--- config.mk ---
export PLATFORM = ihp-sg13g2
export DESIGN_NAME = ahbl_sram_ctrl_flat
export DESIGN_NICKNAME = d
export VERILOG_FILES = /design/src/rtl/ahbl_pkg.sv /design/src/rtl/ahbl_sram_ctrl_if.sv /design/src/rtl/ahbl_sram_wbuf.sv /design/src/rtl/ahbl_sram_ctrl.sv /design/src/flat_wrapper.sv
export SDC_FILE = /design/constraint.sdc
export NUM_CORES = 1
export LEC_CHECK = 0
export BUFFER_PORTS_ARGS = -buffer_cell sg13g2_buf_4
export CAP_MARGIN = 40
export CORE_UTILIZATION = 55
export DETAILED_ROUTE_END_ITERATION = 7
export GPL_TIMING_DRIVEN = 0
export PLACE_DENSITY = 0.82
export SYNTH_ARGS = -nofsm -noshare
export SYNTH_HDL_FRONTEND = slang
export SYNTH_SLANG_ARGS = --single-unit
export TNS_END_PERCENT = 10
--- constraint.sdc ---
create_clock -name HCLK -period 3.3 [get_ports HCLK]
set_input_delay 0 -clock HCLK [delete_from_list [all_inputs] [get_ports HCLK]]
set_output_delay 0 -clock HCLK [all_outputs]
set_load 0.1 [all_outputs]
--- src/rtl/ahbl_pkg.sv ---
// Shared AHB-Lite definitions: transfer encodings, byte-lane types and
// the byte-enable / byte-merge helpers used by the SRAM controller.
package ahbl_pkg;

    typedef enum logic [1:0] {
        HTRANS_IDLE   = 2'b00,
        HTRANS_BUSY   = 2'b01,
        HTRANS_NONSEQ = 2'b10,
        HTRANS_SEQ    = 2'b11
    } htrans_e;

    typedef enum logic [2:0] {
        HSIZE_BYTE = 3'd0,
        HSIZE_HALF = 3'd1,
        HSIZE_WORD = 3'd2
    } hsize_e;

    localparam int NUM_LANES = 4;
    localparam int LANE_W    = 8;

    typedef logic [NUM_LANES-1:0]             be_t;
    typedef logic [NUM_LANES-1:0][LANE_W-1:0] word_t;

    // Byte lanes touched by a transfer; anything wider than a half is a word.
    function automatic be_t ahbl_be(input logic [2:0] hsize, input logic [1:0] addr_lo);
        be_t be;
        case (hsize)
            HSIZE_BYTE: be = be_t'(4'b0001) << addr_lo;
            HSIZE_HALF: be = be_t'(4'b0011) << {addr_lo[1], 1'b0};
            default:    be = '1;
        endcase
        return be;
    endfunction

    // Per-lane select: lanes set in be come from upd, the rest from base.
    function automatic word_t ahbl_merge(input word_t base, input word_t upd, input be_t be);
        word_t r;
        for (int i = 0; i < NUM_LANES; i++)
            r[i] = be[i] ? upd[i] : base[i];
        return r;
    endfunction

endpackage

--- src/rtl/ahbl_sram_ctrl_if.sv ---
// AHB-Lite slave-side bus bundle for the SRAM controller.
interface ahbl_sram_ctrl_if;
    logic        HSEL;
    logic        HREADY;
    logic [31:0] HADDR;
    logic [1:0]  HTRANS;
    logic        HWRITE;
    logic [2:0]  HSIZE;
    logic [31:0] HWDATA;
    logic [31:0] HRDATA;
    logic        HREADYOUT;
    logic        HRESP;

    modport master (
        output HSEL, HREADY, HADDR, HTRANS, HWRITE, HSIZE, HWDATA,
        input  HRDATA, HREADYOUT, HRESP
    );

    modport slave (
        input  HSEL, HREADY, HADDR, HTRANS, HWRITE, HSIZE, HWDATA,
        output HRDATA, HREADYOUT, HRESP
    );
endinterface

--- src/rtl/ahbl_sram_wbuf.sv ---
// One-entry posted-write buffer. Holds a write that lost the SRAM port to a
// read and reports which of its bytes cover a given word address.
module ahbl_sram_wbuf
    import ahbl_pkg::*;
#(
    parameter int AW = 12
) (
    input  logic          clk,
    input  logic          rst,
    input  logic          load,
    input  logic [AW-1:0] load_addr,
    input  be_t           load_be,
    input  word_t         load_data,
    input  logic          drain,
    input  logic [AW-1:0] match_addr,
    output logic          valid,
    output logic [AW-1:0] addr,
    output be_t           be,
    output word_t         data,
    output be_t           hit_be
);

    // Load wins over drain; the controller never requests both together.
    always_ff @(posedge clk or posedge rst) begin
        if (rst) begin
            valid <= 1'b0;
            addr  <= '0;
            be    <= '0;
            data  <= '0;
        end else if (load) begin
            valid <= 1'b1;
            addr  <= load_addr;
            be    <= load_be;
            data  <= load_data;
        end else if (drain) begin
            valid <= 1'b0;
        end
    end

    assign hit_be = (valid && addr == match_addr) ? be : '0;

endmodule

--- src/rtl/ahbl_sram_ctrl.sv ---
// Zero-wait-state AHB-Lite to single-port synchronous SRAM bridge.
// Reads own the SRAM port in their address phase; a write whose data phase
// collides with a read is parked in a one-entry buffer and drained on the
// next cycle without a read. Reads see pending writes through forwarding.
module ahbl_sram_ctrl
    import ahbl_pkg::*;
#(
    parameter int AW = 12
) (
    input  logic                  HCLK,
    input  logic                  HRESET,
    ahbl_sram_ctrl_if.slave       ahb,
    input  logic [31:0]           SRAMRDATA,
    output logic                  SRAMCS0,
    output logic [3:0]            SRAMWEN,
    output logic [31:0]           SRAMWDATA,
    output logic [AW-1:0]         SRAMADDR
);

    // Address-phase decode
    logic          addr_ph, rd_ph, wr_ph;
    logic [AW-1:0] ha;
    be_t           hbe;

    assign addr_ph = ahb.HSEL & ahb.HREADY & ahb.HTRANS[1];
    assign rd_ph   = addr_ph & ~ahb.HWRITE;
    assign wr_ph   = addr_ph &  ahb.HWRITE;
    assign ha      = ahb.HADDR[AW+1:2];
    assign hbe     = ahbl_be(ahb.HSIZE, ahb.HADDR[1:0]);

    // Upper address bits wrap; HTRANS[0] only separates IDLE from BUSY.
    logic unused_bits;
    assign unused_bits = ^{ahb.HADDR[31:AW+2], ahb.HTRANS[0]};

    // Data-phase and forwarding state
    logic          dp_wr, dp_rd;
    logic [AW-1:0] dp_addr;
    be_t           dp_be;
    be_t           fwd_be;
    word_t         fwd_data;
    word_t         hrdata_q;

    // Write buffer
    logic          wb_valid, wb_load, wb_drain;
    logic [AW-1:0] wb_addr;
    be_t           wb_be, wb_hit_be;
    word_t         wb_data;

    assign wb_load  = dp_wr & rd_ph;
    assign wb_drain = wb_valid & ~rd_ph;

    ahbl_sram_wbuf #(.AW(AW)) u_wbuf (
        .clk        (HCLK),
        .rst        (HRESET),
        .load       (wb_load),
        .load_addr  (dp_addr),
        .load_be    (dp_be),
        .load_data  (ahb.HWDATA),
        .drain      (wb_drain),
        .match_addr (ha),
        .valid      (wb_valid),
        .addr       (wb_addr),
        .be         (wb_be),
        .data       (wb_data),
        .hit_be     (wb_hit_be)
    );

    // Forwarding sources for the read in its address phase; the in-flight
    // data-phase write is younger than the buffer, so its bytes win.
    be_t   dp_hit_be, fwd_be_d;
    word_t fwd_data_d;

    assign dp_hit_be  = (dp_wr && dp_addr == ha) ? dp_be : '0;
    assign fwd_be_d   = wb_hit_be | dp_hit_be;
    assign fwd_data_d = ahbl_merge(wb_data, ahb.HWDATA, dp_hit_be);

    // Capture address-phase attributes into the data phase
    always_ff @(posedge HCLK or posedge HRESET) begin
        if (HRESET) begin
            dp_wr   <= 1'b0;
            dp_rd   <= 1'b0;
            dp_addr <= '0;
            dp_be   <= '0;
        end else begin
            dp_wr <= wr_ph;
            dp_rd <= rd_ph;
            if (addr_ph) begin
                dp_addr <= ha;
                dp_be   <= hbe;
            end
        end
    end

    // Register the forwarding mask/data for the read data phase
    always_ff @(posedge HCLK or posedge HRESET) begin
        if (HRESET) begin
            fwd_be   <= '0;
            fwd_data <= '0;
        end else if (rd_ph) begin
            fwd_be   <= fwd_be_d;
            fwd_data <= fwd_data_d;
        end
    end

    // SRAM port arbitration: read > buffer drain > direct write
    always_comb begin
        SRAMCS0   = 1'b0;
        SRAMWEN   = '0;
        SRAMWDATA = '0;
        SRAMADDR  = '0;
        if (!HRESET) begin
            if (rd_ph) begin
                SRAMCS0  = 1'b1;
                SRAMADDR = ha;
            end else if (wb_valid) begin
                SRAMCS0   = 1'b1;
                SRAMWEN   = wb_be;
                SRAMWDATA = wb_data;
                SRAMADDR  = wb_addr;
            end else if (dp_wr) begin
                SRAMCS0   = 1'b1;
                SRAMWEN   = dp_be;
                SRAMWDATA = ahb.HWDATA;
                SRAMADDR  = dp_addr;
            end
        end
    end

    // Read data: forwarded bytes over SRAM bytes, held between reads
    word_t rd_merged;
    assign rd_merged = ahbl_merge(SRAMRDATA, fwd_data, fwd_be);

    always_ff @(posedge HCLK or posedge HRESET) begin
        if (HRESET)     hrdata_q <= '0;
        else if (dp_rd) hrdata_q <= rd_merged;
    end

    assign ahb.HRDATA    = dp_rd ? rd_merged : hrdata_q;
    assign ahb.HREADYOUT = 1'b1;
    assign ahb.HRESP     = 1'b0;

endmodule

--- src/flat_wrapper.sv ---
// flat-port wrapper written by rule: the top's interface ports become plain ports
module ahbl_sram_ctrl_flat import ahbl_pkg::*;
#(
    parameter int AW = 12
)
  (HCLK, HRESET, SRAMRDATA, SRAMCS0, SRAMWEN, SRAMWDATA, SRAMADDR, ahb_HSEL, ahb_HREADY, ahb_HADDR, ahb_HTRANS, ahb_HWRITE, ahb_HSIZE, ahb_HWDATA, ahb_HRDATA, ahb_HREADYOUT, ahb_HRESP);
  ahbl_sram_ctrl_if ahb_i ();
  input  logic HCLK;
  input  logic HRESET;
  input  logic [31:0] SRAMRDATA;
  output logic SRAMCS0;
  output logic [3:0] SRAMWEN;
  output logic [31:0] SRAMWDATA;
  output logic [AW-1:0] SRAMADDR;
  input wire logic [$bits(ahb_i.HSEL)-1:0] ahb_HSEL;
  input wire logic [$bits(ahb_i.HREADY)-1:0] ahb_HREADY;
  input wire logic [$bits(ahb_i.HADDR)-1:0] ahb_HADDR;
  input wire logic [$bits(ahb_i.HTRANS)-1:0] ahb_HTRANS;
  input wire logic [$bits(ahb_i.HWRITE)-1:0] ahb_HWRITE;
  input wire logic [$bits(ahb_i.HSIZE)-1:0] ahb_HSIZE;
  input wire logic [$bits(ahb_i.HWDATA)-1:0] ahb_HWDATA;
  output wire logic [$bits(ahb_i.HRDATA)-1:0] ahb_HRDATA;
  output wire logic [$bits(ahb_i.HREADYOUT)-1:0] ahb_HREADYOUT;
  output wire logic [$bits(ahb_i.HRESP)-1:0] ahb_HRESP;
  assign ahb_i.HSEL = ahb_HSEL;
  assign ahb_i.HREADY = ahb_HREADY;
  assign ahb_i.HADDR = ahb_HADDR;
  assign ahb_i.HTRANS = ahb_HTRANS;
  assign ahb_i.HWRITE = ahb_HWRITE;
  assign ahb_i.HSIZE = ahb_HSIZE;
  assign ahb_i.HWDATA = ahb_HWDATA;
  assign ahb_HRDATA = ahb_i.HRDATA;
  assign ahb_HREADYOUT = ahb_i.HREADYOUT;
  assign ahb_HRESP = ahb_i.HRESP;
  ahbl_sram_ctrl #(.AW(AW)) u_core (.HCLK(HCLK), .HRESET(HRESET), .ahb(ahb_i), .SRAMRDATA(SRAMRDATA), .SRAMCS0(SRAMCS0), .SRAMWEN(SRAMWEN), .SRAMWDATA(SRAMWDATA), .SRAMADDR(SRAMADDR));
endmodule
Word-level counts from Yosys, hierarchy flattened
Cells that the tools add are included.
Cells by class
  shift-type cells: 2
  reductions and logical operators: 4
  bitwise operators: 9
  $add $sub $neg: 0
  div/mod/pow operators: 0
  multipliers: 0
  magnitude comparators: 0
  mux-type cells: 30
  eq/ne operators: 3
Operators by type and width (count)
  32-bit two-way mux: 5
  8-bit two-way mux: 8
  12-bit two-way mux: 4
  12-bit equality test: 2
  4-bit two-way mux: 6
  4-bit case mux with 2 select lines: 1
  1-bit bitwise AND: 6
  1-bit two-way mux: 6
  4-bit OR: 1
  1-bit by 2-bit << shifter with 4-bit output (first input constant): 1
  2-bit by 2-bit << shifter with 4-bit output (first input constant): 1
  3-bit by 1-bit equality test with 1-bit output (second input constant): 1
  3-bit logical NOT: 1
  1-bit logical AND: 2
  1-bit inverter: 2
  2-bit nonzero test: 1
Word-level totals
  input port bits: 106
  bits in latches: 0
  word-level logic and storage cells: 68
  memory bits (writable): 0
  bits in read-only memories: 0
  output and inout bits: 83
  memories kept: 0
  register bits after elaboration: 135

Logic depth before layout (Yosys ltp)
Gate-level depths: netlist of the first run.
  word-level depth: 7
  depth in mapped cells: 9
  gate-level depth less buffers: 5

Cells and area by module
A second synthesis of the first run with hierarchy kept.
Second synthesis, totals
  cells, all modules: 783
  area, all modules: 13517.1 um^2
By module, submodules not included
  ahbl_sram_ctrl: cells an instance 654, area an instance 9862.9 um^2, times used 1, sequential area each 4213.0 um^2
  ahbl_sram_wbuf: cells an instance 129, area an instance 3654.2 um^2, times used 1, sequential area each 2400.5 um^2

Worst setup path before layout of the first run
No wires, ideal clock.
  path kind: in2out
  start point: input port HRESET
  end point: output port SRAMWDATA[10]
  path slack: 0.170 ns
  stages: 5
  buffers on the path: 2
  data arrival time: 3.130 ns
  required time: 3.300 ns
  path through: inv_1 -> nand2_1 -> buf_1 -> buf_1 -> nor2_1
On the way
  cells in the longest elaborated chain, start to end: 1
Ends and longest elaborated chain
  from (decl): line flat_wrapper.sv:9  | input logic HRESET;
  32-bit two-way mux: line ahbl_sram_ctrl.sv:111  | if (!HRESET) begin
  to (decl): line flat_wrapper.sv:13  | output logic [31:0] SRAMWDATA;
No other way between the ends.

Worst setup path in the final report of the first run
  start point: register u_core.dp_wr
  end point: output port SRAMADDR[7]
On the way
  cells in the longest elaborated chain, start to end: 4
Ends and longest elaborated chain
  from (decl): line ahbl_sram_ctrl.sv:36  | logic dp_wr, dp_rd;
  from (signal assigned): line ahbl_sram_ctrl.sv:85  | dp_wr <= wr_ph;
  12-bit two-way mux: line ahbl_sram_ctrl.sv:120  | end else if (dp_wr) begin
  12-bit two-way mux: line ahbl_sram_ctrl.sv:115  | end else if (wb_valid) begin
  12-bit two-way mux: line ahbl_sram_ctrl.sv:112  | if (rd_ph) begin
  12-bit two-way mux: line ahbl_sram_ctrl.sv:111
  to (decl): line flat_wrapper.sv:14  | output logic [AW-1:0] SRAMADDR;
No other way between the ends.

==> results of run 1 <==
worst register-to-register path, delay by kind of cell (launching register included):
family / cells / stage delay (ns)
and+or+nand+nor: 1 / 0.14
muxes: 1 / 0.23
DFF: 1 / 0.19
buffers and inverters: 7 / 1.21
registers in the layout, summed over array words and instances, names as in the netlist:
register and count:
u_core.hrdata_q 32, u_core.dp_rd 1, u_core.dp_wr 1, u_core.dp_addr 12, u_core.u_wbuf.addr 12, u_core.u_wbuf.data 32, u_core.fwd_be 4, u_core.fwd_data 32
u_core.dp_be 4, u_core.u_wbuf.valid 1, u_core.u_wbuf.be 4
cell usage in the layout, fill, tap and decap left out, types with 46 or more instances in the layout:
master and n:
nor2b_1 63, a21oi_1 108, buf_1 147, buf_4 180, dlygate4sd3_1 87, nor2_1 85, dfrbpq_1 135, a22oi_1 68
mux2_1 61, inv_1 46
final cells by class:
class	count	area share
Buffer	83	0.03924
Clock buffer	49	0.07689
Clock inverter	7	0.001948
Inverter	40	0.01122
Multi-Input combinational cell	569	0.3012
Sequential cell	135	0.3381
Tie cell	2	0.0007420
Timing Repair Buffer	346	0.2307
cell families (layout without fill, tap and decap cells):
kind of cell,after synthesis,count (layout),synth area share
other,2,2,0.001075
buffers and inverters,123,525,0.07309
AND/OR/NAND/NOR,262,262,0.1665
AO/OA/AOI/OAI,226,226,0.1661
multiplexers,61,61,0.08196
XOR/XNOR,20,20,0.02150
flip-flops,135,135,0.4897
per-stage QoR:
stage          std cells  TNS, ns
6_report            1231        0
5_1_grt             1231        0
4_1_cts             1231        0
3_5_place_dp        1088        0
3_3_place_gp         996   -26.99
2_1_floorplan        829        0
power groups by stage:
stage / logic [uW] / clock network [uW] / registers, uW
global route: 1240 / 2140 / 2650
global placement: 1030 / 0 / 2660
finish: 1180 / 2060 / 2640
CTS: 1160 / 2050 / 2630
floorplan: 740 / 0 / 2640
detailed placement: 1080 / 0 / 2650
metal layers:
| metal | GRT usage | up-vias | wire [um] |
|---|---|---|---|
| Metal1 | - | 3824 | - |
| Metal2 | 0.3734 | 3900 | 19250 |
| Metal3 | 0.2149 | 567 | 16580 |
| Metal4 | 0.009965 | 27 | 3891 |
| Metal5 | 0.0001926 | - | 192 |
worst max path at each step:
| stage | from | endpoint | slack, ns | depth (start not counted) |
|---|---|---|---|---|
| after floorplan | HRESET | SRAMWDATA[10] | 0.17 | 5 |
| after global placement | HRESET | SRAMWDATA[15] | -0.48 | 7 |
| after detailed placement | u_core.dp_wr$_DFF_PP0_ | u_core.u_wbuf.data[10]$_DFFE_PP0P_ | 1.45 | 9 |
| after CTS | u_core.dp_wr$_DFF_PP0_ | SRAMADDR[10] | 1.27 | 9 |
| after global routing | u_core.dp_wr$_DFF_PP0_ | SRAMADDR[7] | 1.13 | 9 |
| final | u_core.dp_wr$_DFF_PP0_ | SRAMADDR[7] | 1.27 | 9 |
==> key figures, run 1 <==
Cells and area
  • Fill cells: 837
  • Post-route cell area: a little under 20000 um^2
  • Final design utilization: 0.8091
  • Nets: 1332
  • Register area: 6613 um^2
  • Share of cells above drive strength 1: 0.1990
  • Area Overhead vs Synth: 44.83%
  • Multi-input logic area: ~6000 um^2
  • Number of diodes: 0

Route
  • Detailed Route WL: 39.92 mm
  • Via count: 8318
  • Iteration-0 DRC Markers: 840
  • DRT antenna net count: 0
  • Drt via density: 6.757
  • Routed length per instance: 32.42 um
  • TritonRoute pass-1 iters: 5
  • Drc violations: 0

Min path
  • Hold Path Class: in -> reg
  • Hold path startpoint: ahb_HSIZE[0]
  • Hold Path Sink: u_core.dp_be[0]$_DFFE_PP0P_
  • Hold depth: 5

Setup path
  • Crit Path Class: reg -> out
  • Arr. time, crit path: 2.03 ns
  • Launch point of the worst reg-to-reg path: u_core.dp_wr$_DFF_PP0_
  • CP bufs+invs: 6
  • Slowest CP cell: buf_1
  • Worst path max stage delay: 0.22 ns
  • Reg2Reg Setup Slack: 1.41 ns
  • CP Max Fanout: 8
  • Depth of the most critical reg-to-reg path: 9
  • WP data required: 3.30 ns
  • CP endpoint kind: output pin
  • Crit path top cell by count: buf_1
  • R2R Path End: u_core.u_wbuf.data[30]$_DFFE_PP0P_
  • Crit-path leading delay family: buffers and inverters
  • Critical Path Start Type: register
  • Crit path cell chain: buf_2, buf_1, nor2b_1, buf_1, buf_1, buf_1, a221oi_1, nor3_1, buf_4

Placed design
  • DP Worst Slack: 1.445 ns
  • GP Congestion: 0.5189
  • Area post-placement: ~17000 um^2
  • Hpwl dp: 28.93 mm
  • IO buf count: 167

Clock network
  • # hold bufs at CTS: 87
  • CTS tree: done
  • H-tree depth: 5
  • Max clock buf depth: 3
  • CTS Buf Count: 49
  • Clock sink count: 135
  • Clk root buf: buf_8
  • Setup Fix Bufs, Post-CTS: 0
  • Clock slew at reported path FFs: 0.02 ns
  • Post-CTS sizing: 0
  • Worst-Skew Late Latency: 0.37 ns

Power
  • Comb pwr share: 0.200
  • Int Power: 4385 uW
  • Maximum vdd ir drop: 0.006674 V
  • Sequential fraction of design power: 0.449
  • P_leak: 0.4969 uW
  • Pwr Total: approximately 5900 uW
  • Switching Share: 0.2533
  • NetSw: 1488 uW
  • P per Cell Area: 300.2 nW/um^2
  • Clk pwr share: 0.351

Logic synthesis
  • Register area share after synthesis: 0.4897
  • Top-area cell type share of the netlist area: 0.4897
  • Yosys warnings: 1
  • Biggest area consumer among synthesized cells: dfrbpq_1
  • Top_reg_cell synth: dfrbpq_1
  • Synth cell types: 28
  • Ranking of synthesized cells by area: dfrbpq_1, mux2_1, a21oi_1
  • Mapped Avg Cell Area: 16.29 um^2
  • Most common cell in the synthesized netlist: dfrbpq_1
  • Most instantiated cells after synthesis: dfrbpq_1, a21oi_1, nor2_1, a22oi_1, nor2b_1
  • Mapped Cells: 829
  • #FFs+latches synth: 135
  • Mapped Area: 13510 um^2
  • Synthesized Nets: 935

Flow run
  • # Max-Cap Violations: 0

Timing
  • Final hold violation count: 0
  • Final Setup Violations: 0
  • Tightest Pin Transition: 0.4189 ns
  • Slew Limit Fails: 0
  • Setup WS post-layout: 1.270 ns
  • Peak Freq: 0.4926 GHz
  • Min Tclk post-route: around 2 ns
  • RSZ-0062 raised after global routing: no
  • Slew HR: 0.8329
  • Setup Skew: between 0.004 and 0.005 ns
  • Max-fanout violation count: 1
  • Worst hold slack: about 0.026 ns
  • Period utilisation layout: 0.6151

Status
  • Status: complete, but fails checks
  • Failing checks: max-fanout violations

Global routing
  • First-pass GRT wire length: 60.62 mm
  • Vias in the first global route: 8140
  • Largest net degree at the start of global routing: 17
  • Grt ovf: 0
  • Initial antenna violation count: 0
  • GRT Overall Usage: 0.1451

Floorplanning
  • Num rows: 41
  • Area of the die: 36750 um^2
  • Die height: 191.7 um
  • Initial Util: 0.5586
  • Well tap count: 0
  • Ports: ~190
  • Die W: 191.7 um
  • Core box area: 24180 um^2
Power figures use the tool's default switching activity.
==> inputs of run 2 (changes only) <==
==> constraint.sdc (replaced) <==
create_clock -name HCLK -period 1.9 [get_ports HCLK]
set_input_delay 0 -clock HCLK [delete_from_list [all_inputs] [get_ports HCLK]]
set_output_delay 0 -clock HCLK [all_outputs]
set_load 0.1 [all_outputs]
==> key figures, run 2 (synthesized netlist as in run 1, its figures left out) <==
Clock network
  • Clk root buf: buf_8
  • Worst-Skew Late Latency: about 0.37 ns
  • Clock sink count: ~140
  • H-tree depth: 5
  • Max clock buf depth: 3
  • CTS Buf Count: between 40 and 50
  • Clock slew at reported path FFs: about 0.020 ns
  • CTS tree: done
  • Setup Fix Bufs, Post-CTS: 0

Placed design
  • IO buf count: approximately 170
  • Hpwl dp: around 29 mm
  • Area post-placement: 16610 um^2
  • DP Worst Slack: 0.03646 ns
  • GP Congestion: 0.5265

Cells and area
  • Nets: 1332
  • Post-route cell area: 19650 um^2
  • Fill cells: slightly above 800
  • Most frequent cells in the layout: buf_4, buf_1, dfrbpq_1
  • Share of cells above drive strength 1: 0.2071
  • Register area: 6613 um^2
  • Number of diodes: 0
  • Largest regs: u_core.fwd_data (32), u_core.hrdata_q (32), u_core.u_wbuf.data (32)
  • Final design utilization: 0.8126
  • Area Overhead vs Synth: 45.46%
  • Commonest non-fill, non-tap cell in the layout: buf_4
  • Multi-input logic area: between 5000 and 6000 um^2

Power
  • P_leak: 0.4970 uW
  • Sequential fraction of design power: 0.449
  • NetSw: between 2000 and 3000 uW
  • P per Cell Area: 519.9 nW/um^2
  • Maximum vdd ir drop: 0.007414 V
  • Pwr Total: ~10000 uW
  • Comb pwr share: 0.201
  • Switching Share: 0.2541
  • Int Power: 7619 uW
  • Clk pwr share: 0.350

Timing
  • Period utilisation layout: 0.9568
  • Slew HR: 0.8232
  • Tightest Pin Transition: 0.4432 ns
  • Setup Skew: 0.005172 ns
  • Setup WS post-layout: slightly above 0.08 ns
  • RSZ-0062 raised after global routing: yes
  • Peak Freq: about 0.55 GHz
  • Max-fanout violation count: 1
  • Final hold violation count: 0
  • Final Setup Violations: 0
  • Min Tclk post-route: 1.818 ns
  • Slew Limit Fails: 0

Route
  • Detailed Route WL: 40.00 mm
  • Drt via density: 6.606
  • Metal2 Routed Length: between 20 and 25 mm
  • TritonRoute pass-1 iters: 4
  • Via count: 8132
  • WL Metal3: 16.41 mm
  • Drc violations: 0
  • Routed length per instance: 32.49 um
  • Metal4 wire len: 3.352 mm
  • Highest routed layer: Metal5
  • Iteration-0 DRC Markers: ~650
  • DRT antenna net count: 0

Global routing
  • GRT Overall Usage: 0.1449
  • Initial antenna violation count: 0
  • First-pass GRT wire length: 60.46 mm
  • Vias in the first global route: 8061
  • Largest net degree at the start of global routing: 17
  • Grt ovf: 0

Status
  • Failing checks: max-fanout violations
  • Status: complete, but fails checks

Floorplanning
  • Core box area: 24180 um^2
  • Ports: 189
  • Well tap count: 0
  • Die height: roughly 190 um
  • Num rows: 41
  • Die W: 191.7 um
  • Area of the die: 36750 um^2
  • Initial Util: 0.5586

Setup path
  • Arr. time, crit path: ~2 ns
  • WP data required: 2.14 ns
  • CP Max Fanout: 8
  • Crit Path Class: in -> reg
  • CP endpoint kind: register
  • Critical Path Start Type: primary input

Flow run
  • # Max-Cap Violations: 0

Min path
  • Hold Path Class: in -> reg
[run 2: cell types whose count changed in the layout (fill, tap and decap cells not counted), sizes merged]
cell / delta
buf: +1
dlygate4sd3: -1
[run 2: what timing repair did]
item / CTS / global route
endpoints found under the setup margin: 16 / 16
hold endpoints to repair: 113 / 0
hold buffers: 86 / 0
resized for setup: 3 / 12
[run 2: metrics by stage]
step	instances	hold slack [ns]	TNS, ns
floorplan	829	0.09722	0
CTS	1231	0.05259	0
global route	1231	0.05543	-0.04205
finish	1231	0.07716	0
global placement	996	0.1637	0
detailed placement	1089	0.1644	0
[run 2: area by class of cell]
| cell class | instances | area share |
|---|---|---|
| clock buffers | 49 | 0.07656 |
| repair buffers | 346 | 0.2323 |
| clock inverters | 7 | 0.001939 |
| plain buffers | 83 | 0.03907 |
| flip-flops and latches | 135 | 0.3366 |
| inverters | 40 | 0.01145 |
| tie cells | 2 | 0.0007388 |
| multi-input cells | 569 | 0.3013 |
[run 2: power groups by stage]
stage / clock network (uW) / registers, uW / logic, uW
finish: 3580 / 4580 / 2050
global route: 3720 / 4610 / 2160
CTS: 3570 / 4580 / 2000
detailed placement: 0 / 4600 / 1870
global placement: 0 / 4590 / 1780
floorplan: 0 / 4550 / 1290
[run 2: worst max-delay path, stage by stage]
cell           delay (ns)
dlygate4sd3_1        0.35
buf_4                0.09
nand3_1              0.10
nand2b_1             0.11
buf_2                0.13
inv_2                0.06
and2_1               0.09
buf_2                0.09
buf_8                0.08
buf_1                0.29
buf_8                0.17
buf_1                0.26
mux2_1               0.23
[run 2: path summary, 6_finish.rpt]
| check | from | end | slack, ns | cells after the start |
|---|---|---|---|---|
| setup / recovery | ahb_HSEL | u_core.u_wbuf.data[29]$_DFFE_PP0P_ | 0.08 | 13 |
| hold / removal | ahb_HREADY | u_core.dp_addr[9]$_DFFE_PP0P_ | 0.08 | 4 |
| setup reg to reg | u_core.dp_wr$_DFF_PP0_ | u_core.u_wbuf.data[29]$_DFFE_PP0P_ | 0.09 | 9 |
| hold reg to reg | u_core.hrdata_q[6]$_DFF_PP0_ | u_core.hrdata_q[6]$_DFF_PP0_ | 0.30 | 2 |
| max in group asynchronous | HRESET | u_core.fwd_data[9]$_DFFE_PP0P_ | 0.97 | 7 |
| min in group asynchronous | HRESET | u_core.u_wbuf.data[30]$_DFFE_PP0P_ | 0.17 | 4 |
[run 2: routing by layer]
| layer | GRT usage | vias up |
|---|---|---|
| Metal5 | 0 | - |
| Metal3 | 0.2122 | 477 |
| Metal1 | - | 3835 |
| Metal2 | 0.3723 | 3813 |
| Metal4 | 0.01373 | 7 |
==> inputs of run 3 (changes only) <==
==> constraint.sdc (replaced) <==
create_clock -name HCLK -period 1.9 [get_ports HCLK]
set_input_delay 0.57 -clock HCLK [delete_from_list [all_inputs] [get_ports HCLK]]
set_output_delay 0.57 -clock HCLK [all_outputs]
set_load 0.1 [all_outputs]
==> key figures, run 3 (synthesized netlist as in run 1, its figures left out) <==
Floorplanning
  • Area of the die: 36750 um^2
  • Initial Util: 0.5586
  • Num rows: 41
  • Die height: approximately 190 um
  • Core box area: around 24000 um^2
  • Ports: 189
  • Well tap count: 0
  • Die W: 191.7 um

Route
  • DRT antenna net count: 0
  • Routed length per instance: 38.62 um
  • Detailed Route WL: 45.30 mm
  • Metal2 Routed Length: 21.46 mm
  • Via count: roughly 8700
  • WL Metal3: around 18 mm
  • Iteration-0 DRC Markers: around 1100
  • Drt via density: between 7 and 8
  • Metal4 wire len: 6.149 mm
  • TritonRoute pass-1 iters: 5
  • Drc violations: 0

Timing
  • Final hold violation count: 0
  • Setup Skew: 0.006701 ns
  • Slew HR: 0.7655
  • Max-fanout violation count: 1
  • Setup WS post-layout: -0.1747 ns
  • Period utilisation layout: 1.092
  • Tightest Pin Transition: 0.5881 ns
  • RSZ-0062 raised after global routing: yes
  • Peak Freq: 0.4820 GHz
  • Slew Limit Fails: 0
  • Min Tclk post-route: between 2 and 2.5 ns
  • Final Setup Violations: 52

Setup path
  • Launch point of the worst reg-to-reg path: u_core.dp_addr[9]$_DFFE_PP0P_
  • CP Max Fanout: 8
  • Crit Path Class: in -> out
  • WP data required: approximately 1.3 ns
  • CP Capture Point: SRAMADDR[1]
  • Critical Path Start Type: primary input
  • Depth of the most critical reg-to-reg path: 9
  • Worst setup path start: ahb_HTRANS[1]
  • Arr. time, crit path: 1.50 ns
  • CP endpoint kind: output pin
  • R2R Path End: u_core.fwd_data[27]$_DFFE_PP0P_
  • Reg2Reg Setup Slack: 0 ns

Clock network
  • CTS tree: done
  • Clk root buf: buf_8
  • CTS Buf Count: 49
  • Clock slew at reported path FFs: 0.02 ns
  • Worst-Skew Late Latency: 0.37 ns
  • Clock sink count: ~140
  • H-tree depth: 5
  • Max clock buf depth: 3

Min path
  • Hold Path Class: reg -> reg

Cells and area
  • Largest regs: u_core.fwd_data (32), u_core.hrdata_q (32), u_core.u_wbuf.data (32)
  • Post-route cell area: around 21000 um^2
  • Fill cells: 692
  • Area Overhead vs Synth: 53.20%
  • Commonest non-fill, non-tap cell in the layout: buf_8
  • Nets: 1274
  • Number of diodes: 0
  • Most frequent cells in the layout: buf_8, dfrbpq_1, buf_4
  • Share of cells above drive strength 1: 0.3453

Placed design
  • GP Congestion: 0.5236
  • Area post-placement: 16930 um^2
  • Hpwl dp: approximately 30 mm
  • IO buf count: 167

Status
  • Failing checks: max-fanout violations, negative setup slack
  • Status: complete, but fails checks

Power
  • Pwr Total: 10560 uW
  • P_leak: 0.4875 uW
  • Maximum vdd ir drop: between 0.01 and 0.015 V
  • P per Cell Area: 510.6 nW/um^2

Global routing
  • Vias in the first global route: 8331
  • Initial antenna violation count: 0
  • Largest net degree at the start of global routing: 17
  • GRT Overall Usage: 0.1586
  • Grt ovf: 0
  • First-pass GRT wire length: 65.26 mm

Flow run
  • # Max-Cap Violations: 0
[run 3: how the worst min path moves through the flow]
stage / startpoint / endpoint / slack [ns] / cells after the start
final: u_core.fwd_data[12]$_DFFE_PP0P_ / u_core.fwd_data[12]$_DFFE_PP0P_ / 0.30 / 2
after global routing: u_core.fwd_data[4]$_DFFE_PP0P_ / u_core.fwd_data[4]$_DFFE_PP0P_ / 0.31 / 2
after CTS: u_core.fwd_data[25]$_DFFE_PP0P_ / u_core.fwd_data[25]$_DFFE_PP0P_ / 0.30 / 2
after detailed placement: u_core.hrdata_q[0]$_DFF_PP0_ / u_core.hrdata_q[0]$_DFF_PP0_ / 0.29 / 2
after global placement: u_core.hrdata_q[29]$_DFF_PP0_ / u_core.hrdata_q[29]$_DFF_PP0_ / 0.29 / 2
after floorplan: u_core.fwd_data[31]$_DFFE_PP0P_ / u_core.fwd_data[31]$_DFFE_PP0P_ / 0.27 / 2
[run 3: worst max-delay path: stages]
cell and delay (ns):
buf_16 0.05, nand3_1 0.11, nand2b_1 0.14, buf_8 0.12, inv_8 0.04, buf_8 0.08
buf_16 0.07, a221oi_1 0.04, nor3_2 0.14, buf_8 0.14
[run 3: stage by stage]
step	setup slack [ns]	cells	util	hold WS (ns)	setup TNS [ns]
2_1_floorplan	-0.2135	829	-	0.2747	-4.887
3_3_place_gp	-0.4216	996	0.6731	0.2867	-8.982
3_5_place_dp	-0.7812	1087	0.7004	0.2902	-39.91
4_1_cts	-0.1117	1177	0.8416	0.2980	-3.554
5_1_grt	-0.2409	1173	0.8558	0.3112	-9.150
6_report	-0.1747	1173	0.8558	0.2961	-6.226
[run 3: area by class of cell]
class	count	area (um^2)	share of cell area
plain buffers	82	1123	0.05428
clock inverters	7	38.10	0.001841
flip-flops and latches	135	6615	0.3197
repair buffers	289	4819	0.2329
clock buffers	49	1504	0.07269
inverters	40	259.5	0.01254
tie cells	2	14.52	0.0007015
multi-input cells	569	6318	0.3053
[run 3: timing repair]
action,in CTS,in global routing
setup endpoints to repair,96,130
hold buffers,0,0
pin swaps,18,8
setup buffers,36,3
gates resized for setup,225,57
[run 3: report_power, final]
group | internal [uW] | switching (uW)
clock | 2500 | 1080
combinational | 906 | 1470
sequential | 4410 | 192
total | 7820 | 2750
[run 3: layer usage]
| metal | vias to the layer above | track usage | part of all wire |
|---|---|---|---|
| Metal2 | 4145 | 0.4092 | 0.47 |
| Metal5 | - | 0 | 0.0030 |
| Metal1 | 3709 | - | - |
| Metal4 | 22 | 0.02479 | 0.14 |
| Metal3 | 804 | 0.2236 | 0.39 |
